[src/rtl/muldiv_unit_if.sv]
// -----------------------------------------------------------------------------
// muldiv_unit_if
// Interface bundle between the execute-stage controller and muldiv_unit.
//   start, op, a, b   : launch request with operation code and operands
//   hi_we, lo_we      : MTHI / MTLO write enables, data on wdata
//   busy, done        : operation in progress / one-cycle completion pulse
//   divzero           : last completed operation was a divide by zero
//   hi, lo            : architectural HI/LO registers
// master = controller side, slave = muldiv_unit side.
// -----------------------------------------------------------------------------
interface muldiv_unit_if #(
    parameter int WIDTH = 32
);
    logic             start;
    logic [1:0]       op;
    logic [WIDTH-1:0] a;
    logic [WIDTH-1:0] b;
    logic             hi_we;
    logic             lo_we;
    logic [WIDTH-1:0] wdata;
    logic             busy;
    logic             done;
    logic             divzero;
    logic [WIDTH-1:0] hi;
    logic [WIDTH-1:0] lo;

    modport master (
        output start, op, a, b, hi_we, lo_we, wdata,
        input  busy, done, divzero, hi, lo
    );

    modport slave (
        input  start, op, a, b, hi_we, lo_we, wdata,
        output busy, done, divzero, hi, lo
    );
endinterface

[src/rtl/muldiv_unit.sv]
// -----------------------------------------------------------------------------
// muldiv_unit
// Iterative MULT/MULTU/DIV/DIVU unit with HI/LO registers. One shift-add
// (multiply) or restoring shift-subtract (divide) step per clock on operand
// magnitudes, followed by a sign-correction cycle that commits HI/LO.
// Ports:
//   clk    : rising-edge clock
//   reset  : asynchronous active-low reset
//   bus    : muldiv_unit_if slave modport (start/op/a/b, hi_we/lo_we/wdata,
//            busy/done/divzero, hi/lo)
// op: 00 MULTU, 01 MULT, 10 DIVU, 11 DIV.
// -----------------------------------------------------------------------------
module muldiv_unit #(
    parameter int WIDTH = 32
) (
    input  logic         clk,
    input  logic         reset,
    muldiv_unit_if.slave bus
);
    localparam int CNT_W = $clog2(WIDTH) + 1;

    localparam logic [1:0] S_IDLE = 2'd0;
    localparam logic [1:0] S_RUN  = 2'd1;
    localparam logic [1:0] S_FIX  = 2'd2;

    // Two's-complement negation when en is set (WIDTH and 2*WIDTH variants).
    function automatic logic [WIDTH-1:0] cond_neg_w(input logic [WIDTH-1:0] x, input logic en);
        return en ? (~x + WIDTH'(1)) : x;
    endfunction

    function automatic logic [2*WIDTH-1:0] cond_neg_2w(input logic [2*WIDTH-1:0] x, input logic en);
        return en ? (~x + (2*WIDTH)'(1)) : x;
    endfunction

    logic [1:0]       state_q, state_d;
    logic [CNT_W-1:0] cnt_q, cnt_d;
    logic [WIDTH-1:0] acc_q, acc_d;       // product high half / partial remainder
    logic [WIDTH-1:0] wq_q, wq_d;         // multiplier bits / dividend-quotient bits
    logic [WIDTH-1:0] m_q, m_d;           // |multiplicand| or |divisor|
    logic             is_div_q, is_div_d;
    logic             neg_q, neg_d;       // result (product/quotient) is negative
    logic             rem_neg_q, rem_neg_d;
    logic             dz_q, dz_d;         // divisor captured as zero
    logic [WIDTH-1:0] a_orig_q, a_orig_d;
    logic [WIDTH-1:0] hi_q, hi_d;
    logic [WIDTH-1:0] lo_q, lo_d;
    logic             done_q, done_d;
    logic             divzero_q, divzero_d;

    // Operand sign decode and magnitudes; |most-negative| wraps to 2^(WIDTH-1),
    // which is the correct unsigned magnitude.
    logic signed [WIDTH-1:0] a_s, b_s;
    logic                    a_neg, b_neg;
    logic [WIDTH-1:0]        a_mag, b_mag;

    assign a_s   = bus.a;
    assign b_s   = bus.b;
    assign a_neg = bus.op[0] & (a_s < 0);
    assign b_neg = bus.op[0] & (b_s < 0);
    assign a_mag = cond_neg_w(bus.a, a_neg);
    assign b_mag = cond_neg_w(bus.b, b_neg);

    logic [WIDTH:0]     add_sum;
    logic [WIDTH:0]     shifted;
    logic [WIDTH:0]     diff;
    logic [2*WIDTH-1:0] prod;

    assign add_sum = {1'b0, acc_q} + {1'b0, m_q};
    assign shifted = {acc_q, wq_q[WIDTH-1]};
    assign diff    = shifted - {1'b0, m_q};
    assign prod    = cond_neg_2w({acc_q, wq_q}, neg_q);

    always_comb begin
        state_d   = state_q;
        cnt_d     = cnt_q;
        acc_d     = acc_q;
        wq_d      = wq_q;
        m_d       = m_q;
        is_div_d  = is_div_q;
        neg_d     = neg_q;
        rem_neg_d = rem_neg_q;
        dz_d      = dz_q;
        a_orig_d  = a_orig_q;
        hi_d      = hi_q;
        lo_d      = lo_q;
        done_d    = 1'b0;
        divzero_d = divzero_q;

        case (state_q)
            S_IDLE: begin
                if (bus.hi_we) hi_d = bus.wdata;
                if (bus.lo_we) lo_d = bus.wdata;
                if (bus.start) begin
                    is_div_d  = bus.op[1];
                    neg_d     = a_neg ^ b_neg;
                    rem_neg_d = a_neg;
                    dz_d      = (bus.b == '0);
                    a_orig_d  = bus.a;
                    cnt_d     = '0;
                    acc_d     = '0;
                    wq_d      = bus.op[1] ? a_mag : b_mag;
                    m_d       = bus.op[1] ? b_mag : a_mag;
                    state_d   = S_RUN;
                end
            end
            S_RUN: begin
                if (is_div_q) begin
                    // Restoring step: keep the subtraction only if it did not borrow.
                    if (!diff[WIDTH]) begin
                        acc_d = diff[WIDTH-1:0];
                        wq_d  = {wq_q[WIDTH-2:0], 1'b1};
                    end else begin
                        acc_d = shifted[WIDTH-1:0];
                        wq_d  = {wq_q[WIDTH-2:0], 1'b0};
                    end
                end else begin
                    // Shift-add: product forms in {acc, wq} as multiplier bits retire.
                    if (wq_q[0]) begin
                        acc_d = add_sum[WIDTH:1];
                        wq_d  = {add_sum[0], wq_q[WIDTH-1:1]};
                    end else begin
                        acc_d = {1'b0, acc_q[WIDTH-1:1]};
                        wq_d  = {acc_q[0], wq_q[WIDTH-1:1]};
                    end
                end
                cnt_d = cnt_q + CNT_W'(1);
                if (cnt_q == CNT_W'(WIDTH - 1)) state_d = S_FIX;
            end
            S_FIX: begin
                if (!is_div_q) begin
                    hi_d = prod[2*WIDTH-1:WIDTH];
                    lo_d = prod[WIDTH-1:0];
                end else if (dz_q) begin
                    hi_d = a_orig_q;
                    lo_d = '1;
                end else begin
                    hi_d = cond_neg_w(acc_q, rem_neg_q);
                    lo_d = cond_neg_w(wq_q, neg_q);
                end
                divzero_d = is_div_q & dz_q;
                done_d    = 1'b1;
                state_d   = S_IDLE;
            end
            default: state_d = S_IDLE;
        endcase
    end

    always_ff @(posedge clk or negedge reset) begin
        if (!reset) begin
            state_q   <= S_IDLE;
            cnt_q     <= '0;
            acc_q     <= '0;
            wq_q      <= '0;
            m_q       <= '0;
            is_div_q  <= 1'b0;
            neg_q     <= 1'b0;
            rem_neg_q <= 1'b0;
            dz_q      <= 1'b0;
            a_orig_q  <= '0;
            hi_q      <= '0;
            lo_q      <= '0;
            done_q    <= 1'b0;
            divzero_q <= 1'b0;
        end else begin
            state_q   <= state_d;
            cnt_q     <= cnt_d;
            acc_q     <= acc_d;
            wq_q      <= wq_d;
            m_q       <= m_d;
            is_div_q  <= is_div_d;
            neg_q     <= neg_d;
            rem_neg_q <= rem_neg_d;
            dz_q      <= dz_d;
            a_orig_q  <= a_orig_d;
            hi_q      <= hi_d;
            lo_q      <= lo_d;
            done_q    <= done_d;
            divzero_q <= divzero_d;
        end
    end

    assign bus.busy    = (state_q != S_IDLE);
    assign bus.done    = done_q;
    assign bus.divzero = divzero_q;
    assign bus.hi      = hi_q;
    assign bus.lo      = lo_q;
endmodule

[src/flat_wrapper.sv]
// flat-port wrapper written by rule: the top's interface ports become plain ports
module muldiv_unit_flat 
#(
    parameter int WIDTH = 32
)
  (clk, reset, bus_start, bus_op, bus_a, bus_b, bus_hi_we, bus_lo_we, bus_wdata, bus_busy, bus_done, bus_divzero, bus_hi, bus_lo);
  muldiv_unit_if #(.WIDTH(WIDTH)) bus_i ();
  input  logic clk;
  input  logic reset;
  input wire logic [$bits(bus_i.start)-1:0] bus_start;
  input wire logic [$bits(bus_i.op)-1:0] bus_op;
  input wire logic [$bits(bus_i.a)-1:0] bus_a;
  input wire logic [$bits(bus_i.b)-1:0] bus_b;
  input wire logic [$bits(bus_i.hi_we)-1:0] bus_hi_we;
  input wire logic [$bits(bus_i.lo_we)-1:0] bus_lo_we;
  input wire logic [$bits(bus_i.wdata)-1:0] bus_wdata;
  output wire logic [$bits(bus_i.busy)-1:0] bus_busy;
  output wire logic [$bits(bus_i.done)-1:0] bus_done;
  output wire logic [$bits(bus_i.divzero)-1:0] bus_divzero;
  output wire logic [$bits(bus_i.hi)-1:0] bus_hi;
  output wire logic [$bits(bus_i.lo)-1:0] bus_lo;
  assign bus_i.start = bus_start;
  assign bus_i.op = bus_op;
  assign bus_i.a = bus_a;
  assign bus_i.b = bus_b;
  assign bus_i.hi_we = bus_hi_we;
  assign bus_i.lo_we = bus_lo_we;
  assign bus_i.wdata = bus_wdata;
  assign bus_busy = bus_i.busy;
  assign bus_done = bus_i.done;
  assign bus_divzero = bus_i.divzero;
  assign bus_hi = bus_i.hi;
  assign bus_lo = bus_i.lo;
  muldiv_unit #(.WIDTH(WIDTH)) u_core (.clk(clk), .reset(reset), .bus(bus_i));
endmodule
[config.mk]
export PLATFORM = ihp-sg13g2
export DESIGN_NAME = muldiv_unit_flat
export DESIGN_NICKNAME = d
export VERILOG_FILES = /design/src/rtl/muldiv_unit_if.sv /design/src/rtl/muldiv_unit.sv /design/src/flat_wrapper.sv
export SDC_FILE = /design/constraint.sdc
export NUM_CORES = 1
export LEC_CHECK = 0
export ABC_AREA = 1
export BUFFER_PORTS_ARGS = -buffer_cell sg13g2_buf_4
export CORE_MARGIN = 18
export CORE_UTILIZATION = 60
export CTS_BUF_LIST = sg13g2_buf_4 sg13g2_buf_8
export DETAILED_ROUTE_END_ITERATION = 10
export PLACE_DENSITY_LB_ADDON = 0.2
export SLEW_MARGIN = 20
export SYNTH_ARGS = -nofsm -noshare
export SYNTH_HDL_FRONTEND = slang
export SYNTH_SLANG_ARGS = --single-unit
[constraint.sdc]
create_clock -name clk -period 3.6 [get_ports clk]
set_input_delay 0.54 -clock clk [delete_from_list [all_inputs] [get_ports clk]]
set_output_delay 0.54 -clock clk [all_outputs]
set_load 0.05 [all_outputs]
==> reports/qor.yml, run 1 <==
worst_setup_path:
  arrival_ns: 3.74
  cp_slowest_cell: "dfrbpq_1"
  ff2ff_setup_slack_ns: 0.009
  path_class: "register to register"
  critPathRequiredTime_ns: 3.75
  critical_path_peak_fanout: 7
  cp_slowest_stage_delay_ns: 0.18
  start_kind: "register"
  cp-end-kind: "register"
routing:
  drt-vias-per-instance: 6.72
  wl_metal3_mm: 39.2
  drcViolationCount: 0
  wl_metal2_mm: 40.3
  wl_metal4_mm: 8.48
  drtIter0Drc: 1636
  ant_nets: 0
  drt_wl_total_mm: 88.1
  vias: 19532
  wire_per_inst_um: 30.3
  first_pass_iters: 5
yosys:
  synth_common_cells: "nand2_1 (407), a21oi_1 (295), o21ai_1 (292), inv_1 (242), nor2_1 (226)"
  synth_fp_nets: 2709
  synth_top_area_cell: "dfrbpq_1"
  syn_area_per_cell_sq_um: 12.4
  ys.flop_type: "dfrbpq_1"
  synth_top_area_frac: 0.312
  syn-cell-area_sq_um: 32400
  ys_seq_elements: 206
  yosysSeqAreaShare: 0.312
  yosysUniqueCellTypes: 36
  netlist_top_cells_area: "dfrbpq_1 (31%), nand2_1 (9.1%), a21oi_1 (8.3%)"
  yosys.cell_count.top_type: "nand2_1"
  synth_cells: 2606
  yosys_warnings: 1
clock_tree:
  path_clk_slew_ns: 0.04
  clk_latency_ns: 0.28
  cts.path.max_buffers: 3
  cts.sinks: 206
  cts_tree: "done"
  root_buffer: "buf_8"
  htree_levels: 2
  cts_made_buffers: 31
global_route:
  grt_max_degree: 9
  grt_pass1_wl_mm: 129
  gr-total-overflow: 0
  grt_pass1_vias: 17812
  grt_usage: 0.153
  antenna_found_initial: 0
timing:
  min_period_ns: 3.59
  hold_viol_final: 0
  finalSetupViolCount: 0
  tightest_slew_ns: 0.470
  slew_headroom: 0.813
  rsz0062_at_grt: "true"
  fmax_mhz: 278
  finalMaxSlewViolations: 0
  finalClockSkew_ns: 0.0185
  fin_crit_sh: 0.998
  drv_fanout: 0
hold_path:
  hold_path_class: "register to register"
cells_and_area:
  multi_input_area_sq_um: 17500
  drive_gt1_frac: 0.141
  utilization: 0.654
  final_area_sq_um: 35000
  fillCellCount: 2890
  seqCellArea_sq_um: 10100
  diodes: 0
  nets: 3006
  syn_to_final_growth_pct: 8.02
die:
  die-area_sq_um: 72000
  rows: 61
  chipHeight_um: 268
  taps: 0
  die_w_um: 268
  boundaryPins: 170
  start_util: 0.606
  core-area_sq_um: 53500
pwr:
  power_density_nw_per_um2: 129
  power_mw: 4.50
  vdd_drop_max_mv: 4.12
  leakage_nw: 1330
place:
  portBuffers: 169
  hpwl_mm: 72.4
  placed_area_sq_um: 33400
  place.gp.congestion: 0.610
run_status:
  status: "finished, final reports clean"
run:
  cap_violations: 0
-- worst paths after layout --
path | start | depth (start not counted) | endpoint
max | u_core.wq_q[0] | 34 | u_core.bus.hi[19]
min | u_core.bus.lo[1] | 2 | u_core.bus.lo[1]
max reg2reg | u_core.wq_q[0] | 34 | u_core.bus.hi[19]
min reg2reg | u_core.bus.lo[1] | 2 | u_core.bus.lo[1]
max in group asynchronous | reset | 5 | u_core.acc_q[20]
min in group asynchronous | reset | 1 | u_core.wq_q[3]
-- placed cells by master, fill, tap and decap left out, types with 6 or more instances in the layout --
cell and instances:
a21oi_1 271, nor3_1 15, nand3_1 188, buf_2 7
xor2_1 27, a22oi_1 111, mux2_1 10, nand3b_1 19
nor2_1 222, o21ai_1 292, buf_4 171, dfrbpq_1 200
inv_4 17, buf_8 42, dfrbpq_2 6, inv_1 242
nand2_1 396, nor3_2 8, nor2b_1 49, xnor2_1 66
inv_2 35, nand2b_1 70, buf_1 282, nand2b_2 9
nand2_2 43, a21o_1 14, a21oi_2 32, nor2_2 37
-- area by class of cell --
type / count / share of cell area
multi-input cells: 1902 / 0.501
flip-flops and latches: 206 / 0.289
repair buffers: 469 / 0.137
inverters: 293 / 0.0504
clock buffers: 33 / 0.0222
clock inverters: 2 / 0.000311
-- logic make-up (layout without fill, tap and decap cells) --
group | count (synthesis) | after routing | synth area share
compound gates | 723 | 723 | 0.212
flops | 206 | 206 | 0.312
buf+inv | 498 | 797 | 0.153
simple gates | 1076 | 1076 | 0.276
xor+xnor | 93 | 93 | 0.0417
mux | 10 | 10 | 0.00560
-- per-layer routing --
metal,vias to the layer above,GRT usage,part of all wire
Metal1,9312,-,-
Metal2,9066,0.365,0.46
Metal3,1132,0.246,0.45
Metal4,22,0.0169,0.096
Metal5,-,0,0.0013
-- power by group --
part / switching (mW) / internal, mW / total (mW)
Sequential: 0 / 2.99 / 2.99
Combinational: 0.132 / 0.102 / 0.235
Clock: 0.605 / 0.677 / 1.28
-- worst max-delay path: cells and delay by family, from the launching register on --
family                 cells  cell delay (ns)
AND/OR/NAND/NOR           23             2.31
AO/OA/AOI/OAI              6             0.65
buffers and inverters      5             0.30
flip-flops                 1             0.18
-- per-stage QoR --
step	worst slack (ns)	instances	hold slack, ns	setup TNS, ns
finish	0.00867	2905	0.302	0
global route	-0.208	2905	0.310	-3.36
CTS	0.00469	2838	0.293	0
detailed placement	0.0209	2803	0.283	0
global placement	0.184	2803	0.273	0
floorplan	0.459	2606	0.261	0
-- state kept, by name (all words and copies together) (netlist names), 2 cells and up --
| signal | count |
|---|---|
| u_core.a_orig_q | 32 |
| u_core.acc_q | 32 |
| u_core.bus.hi | 32 |
| u_core.bus.lo | 32 |
| u_core.cnt_q | 6 |
| u_core.m_q | 32 |
| u_core.state_q | 2 |
| u_core.wq_q | 32 |
-- repair_timing --
action | 4_1_cts | 5_1_grt
hold buffers | 0 | 0
setup buffers | 0 | 67
setup endpoints to repair | 0 | 62
hold endpoints to repair | 0 | 0
resized for setup | 0 | 70
Power figures use the tool's default switching activity.
==> inputs of run 2 (changes only) <==
Settings changed: BUFFER_PORTS_ARGS -buffer_cell sg13g2_buf_4 to default, DONT_BUFFER_PORTS from default to 1.
==> reports/qor.yml, run 2 (synthesis gave the netlist of run 1 again) <==
hold_path:
  hold_path_class: "register to register"
  min_from: "u_core.cnt_q[4]"
cells_and_area:
  utilization: 0.606  # -0.0488
  syn_to_final_growth_pct: -0.0449
  final_common_cell: "nand2_1"
  fillCellCount: 3071  # +6.3%
  drive_gt1_frac: 0.0892  # -0.0520
  layout_common_cells: "nand2_1 (395), o21ai_1 (292), a21oi_1 (271)"
  nets: 2813  # -6.4%
  finalNonFillerCells: 2714  # -6.6%
  diodes: 0  # unchanged
global_route:
  antenna_found_initial: 0  # unchanged
  gr-total-overflow: 0  # unchanged
  grt_pass1_vias: 17021  # -4.4%
  grt_pass1_wl_mm: 125  # -2.9%
  grt_max_degree: 207  # +198
  grt_usage: 0.151  # -0.00257
worst_setup_path:
  arrival_ns: 3.76  # +0.02 ns
  ff2ff_setup_slack_ns: -0.03  # -0.04 ns
  start_kind: "register"
  crit_path_start: "u_core.wq_q[0]"
  critPathRequiredTime_ns: 3.73  # -0.02 ns
  critical_path_peak_fanout: 7  # unchanged
  cp_slowest_stage_delay_ns: 0.32  # +0.14 ns
  r2r-start: "u_core.wq_q[0]"
  path_class: "register to register"
  cp-end-kind: "register"
  cp_slowest_cell: "o21ai_1"
run_status:
  status: "finished with violations"
  violations: "setup timing"
die:
  boundaryPins: 170  # unchanged
  rows: 61  # unchanged
  start_util: 0.606  # unchanged
  die_w_um: 268  # unchanged
  taps: 0  # unchanged
  chipHeight_um: 268  # unchanged
  core-area_sq_um: 53500  # unchanged
  die-area_sq_um: 72000  # unchanged
timing:
  whs_ns: 0.297  # -0.00506 ns
  hold_viol_final: 0  # unchanged
  fin_ws_ns: -0.0311  # -0.0398 ns
  tns_ns: -0.0375  # -0.0375 ns
  finalSetupViolCount: 3  # +3
  finalMaxSlewViolations: 0  # unchanged
  finalClockSkew_ns: 0.0294  # +0.0109 ns
  min_period_ns: 3.63  # +0.0398 ns
  rsz0062_at_grt: "true"
  fmax_mhz: 275  # -1.1%
  fin_crit_sh: 1.01  # +0.0111
  drv_fanout: 0  # unchanged
  slew_headroom: 0.838  # +0.0259
  tightest_slew_ns: 0.405  # -0.0649 ns
routing:
  drt_wl_total_mm: 86.6  # -1.7%
  ant_nets: 0  # unchanged
  vias: 18795  # -3.8%
  drt-vias-per-instance: 6.93  # +3.0%
  drtIter0Drc: 1688  # +3.2%
  wire_per_inst_um: 31.9  # +5.2%
  drcViolationCount: 0  # unchanged
  first_pass_iters: 5  # unchanged
place:
  dp.cells: 2590  # -7.6%
  portBuffers: 0  # -100%
  place.gp.congestion: 0.567  # -7.1%
  hpwl_mm: 69.6  # -3.8%
pwr:
  power_density_nw_per_um2: 137  # +6.2%
  leakage_nw: 1440  # +8.1%
  vdd_drop_max_mv: 2.46  # -40%
  power_mw: 4.43  # -1.7%
clock_tree:
  cts.sinks: 206  # unchanged
  htree_levels: 2  # unchanged
  cts.path.max_buffers: 3  # unchanged
  cts_made_buffers: 32  # +3.2%
  clk_latency_ns: 0.30  # +0.02 ns
  path_clk_slew_ns: 0.03  # about the same
  cts_tree: "done"
  root_buffer: "buf_8"
run:
  cap_violations: 0  # unchanged
==> run 2: final timing paths <==
check / to / cells after the start
min: u_core.cnt_q[4] / 2
max in group asynchronous: u_core.acc_q[29] / 0
max reg2reg: u_core.bus.hi[26] / 33
min in group asynchronous: u_core.wq_q[12] / 0
max: u_core.bus.hi[26] / 33
min reg2reg: u_core.cnt_q[4] / 2
==> run 2: final cells by class <==
cell class / instances / area [sq um] / area share
multi-input combinational: 1902 / 17500 / 0.542
sequential: 206 / 10100 / 0.312
timing repair buffer: 275 / 2140 / 0.0662
inverter: 293 / 1770 / 0.0547
clock buffer: 33 / 778 / 0.0240
clock inverter: 5 / 39.9 / 0.00123
==> run 2: through the flow <==
step,instance area (sq um),setup slack (ns)
finish,32400,-0.0311
global route,32400,-0.262
CTS,31500,0.0181
detailed placement,30600,0.0536
global placement,30600,0.122
floorplan,32400,0.459
==> run 2: critical path: cells and delay by family, from the launching register on <==
kind / cells / cell delay, ns
AO/OA/AOI/OAI: 4 / 0.57
AND/OR/NAND/NOR: 24 / 2.41
buffers and inverters: 5 / 0.30
flip-flops: 1 / 0.19
==> run 2: what timing repair did <==
action	4_1_cts	5_1_grt
hold buffers	0	0
setup buffers	0	86
gates resized for setup	0	65
setup endpoints to repair	0	64
==> run 2: routing by layer <==
layer | vias up | GRT usage | wire (um)
Metal1 | 8931 | - | -
Metal2 | 8732 | 0.359 | 38800
Metal3 | 1109 | 0.246 | 39300
Metal4 | 23 | 0.0111 | 8400
Metal5 | - | 0 | 130
==> run 2: report_power, final <==
part	total, mW	switching, mW	internal [mW]
Sequential	2.99	0	2.99
Clock	1.32	0.638	0.684
Combinational	0.116	0.0713	0.0444
==> inputs of run 3 (changes only) <==
Settings changed: PLACE_DENSITY from default to 0.77, PLACE_DENSITY_LB_ADDON 0.2 to default.
==> reports/qor.yml, run 3 (synthesis gave the netlist of run 1 again) <==
worst_setup_path:
  start_kind: "register"
  cp_slowest_stage_delay_ns: 0.19  # -0.13 ns
  arrival_ns: 3.67  # -0.09 ns
  critical_path_peak_fanout: 6  # -1
  critPathRequiredTime_ns: 3.76  # +0.03 ns
  cp-end-kind: "register"
  path_class: "register to register"
  cp_slowest_cell: "dfrbpq_2"
routing:
  drt_wl_total_mm: 84.9  # -2.0%
  wire_per_inst_um: 31.6  # -1.1%
  wl_metal3_mm: 38.6  # -1.9%
  first_pass_iters: 5  # unchanged
  drtIter0Drc: 1750  # +3.7%
  drt-vias-per-instance: 7.05  # +1.8%
  wl_metal4_mm: 9.17  # +9.3%
  vias: 18980  # +0.98%
  drcViolationCount: 0  # unchanged
  wl_metal2_mm: 36.9  # -4.7%
  ant_nets: 0  # unchanged
clock_tree:
  htree_levels: 2  # unchanged
  cts_tree: "done"
  cts.path.max_buffers: 3  # unchanged
  clk_latency_ns: 0.29  # about the same
  cts_made_buffers: 31  # -3.1%
  root_buffer: "buf_8"
  cts.sinks: 206  # unchanged
  cts.hold.buffers_added: 0  # unchanged
  path_clk_slew_ns: 0.03  # about the same
global_route:
  grt_use_metal3: 0.242  # -0.00380
  grt_pass1_vias: 16876  # -0.85%
  grt_pass1_wl_mm: 124  # -1.5%
  antenna_found_initial: 0  # unchanged
  grt_util_metal4: 0.0139  # +0.00275
  gr-total-overflow: 0  # unchanged
  grt_max_degree: 207  # unchanged
  top_usage_layer: "Metal2"
  grt_usage: 0.148  # -0.00297
  metal2_usage: 0.348  # -0.0114
timing:
  tightest_slew_ns: 0.447  # +0.0418 ns
  hold_viol_final: 0  # unchanged
  min_period_ns: 3.52  # -0.114 ns
  fin_crit_sh: 0.977  # -0.0316
  finalClockSkew_ns: 0.0244  # -0.00500 ns
  slew_headroom: 0.822  # -0.0167
  rsz0062_at_grt: "true"
  drv_fanout: 0  # unchanged
  finalMaxSlewViolations: 0  # unchanged
  tns_ns: 0  # +0.0375 ns
  finalSetupViolCount: 0  # -3
  fmax_mhz: 284  # +3.2%
cells_and_area:
  fillCellCount: 3001  # -2.3%
  final_common_cell: "nand2_1"
  finalNonFillerCells: 2691  # -0.85%
  syn_to_final_growth_pct: -0.975
  final_area_sq_um: 32100  # -0.93%
  layout_common_cells: "nand2_1 (398), o21ai_1 (292), a21oi_1 (287)"
  diodes: 0  # unchanged
  drive_gt1_frac: 0.0829  # -0.00630
  nets: 2793  # -0.71%
  utilization: 0.600  # -0.00563
place:
  placed_area_sq_um: 30700  # +0.23%
  portBuffers: 0  # unchanged
  hpwl_mm: 68.4  # -1.8%
  dp.cells: 2597  # +0.27%
  place.gp.congestion: 0.590  # +4.0%
pwr:
  vdd_drop_max_mv: 7.89  # +220%
  power_density_nw_per_um2: 137  # +0.29%
  leakage_nw: 1470  # +2.0%
die:
  rows: 61  # unchanged
  boundaryPins: 170  # unchanged
  die-area_sq_um: 72000  # unchanged
  die_w_um: 268  # unchanged
  start_util: 0.606  # unchanged
  core-area_sq_um: 53500  # unchanged
  taps: 0  # unchanged
  chipHeight_um: 268  # unchanged
run:
  cap_violations: 0  # unchanged
run_status:
  status: "finished, final reports clean"
hold_path:
  hold_path_class: "register to register"
==> run 3: cell count changes in the layout (fill, tap and decap cells not counted), sizes merged <==
cell,delta
inv,-4
buf,-19
==> run 3: critical path: cells and delay by family, from the launching register on <==
family	cells	cell delay (ns)
and+or+nand+nor	23	2.14
buffers and inverters	6	0.40
AOI/OAI and AO/OA	6	0.67
DFF	1	0.19
==> run 3: power breakdown <==
| group | internal [mW] | total, mW | switching [mW] |
|---|---|---|---|
| clock | 0.677 | 1.30 | 0.619 |
| combinational | 0.0445 | 0.114 | 0.0695 |
| sequential | 2.99 | 2.99 | 0 |
==> run 3: path summary, 6_finish.rpt <==
check                           startpoint  slack, ns                 to  depth (start not counted)
min in group asynchronous            reset       0.39    u_core.cnt_q[2]                          0
max in group asynchronous            reset       3.03   u_core.acc_q[19]                          0
max reg2reg                 u_core.wq_q[0]       0.08  u_core.bus.hi[17]                         35
min reg2reg                u_core.cnt_q[3]       0.29    u_core.cnt_q[3]                          1
min                        u_core.cnt_q[3]       0.29    u_core.cnt_q[3]                          1
max                         u_core.wq_q[0]       0.08  u_core.bus.hi[17]                         35
==> run 3: what timing repair did <==
item / 4_1_cts / 5_1_grt
hold endpoints to repair: 0 / 0
setup buffers: 0 / 60
setup endpoints to repair: 0 / 64
gates resized for setup: 0 / 42
==> run 3: stage by stage <==
stage	hold slack (ns)	power (mW)	worst slack (ns)
after global routing	0.303	4.48	-0.143
after CTS	0.294	4.38	0.0756
after detailed placement	0.283	3.13	0.108
final	0.291	4.40	0.0827
after global placement	0.272	3.13	0.222
after floorplan	0.261	3.12	0.459
==> run 3: layer usage <==
| layer | part of all wire | vias up |
|---|---|---|
| Metal1 | - | 8879 |
| Metal2 | 0.44 | 8821 |
| Metal3 | 0.45 | 1246 |
| Metal4 | 0.11 | 34 |
| Metal5 | 0.0026 | - |
==> run 3: layout make-up <==
class                      instances  area, sq um  share of cell area
sequential                       206        10100               0.315
inverter                         293         1770              0.0552
multi-input combinational       1902        17400               0.543
clock inverter                     1         7.26            0.000226
clock buffer                      33          778              0.0243
timing repair buffer             256         1980              0.0618
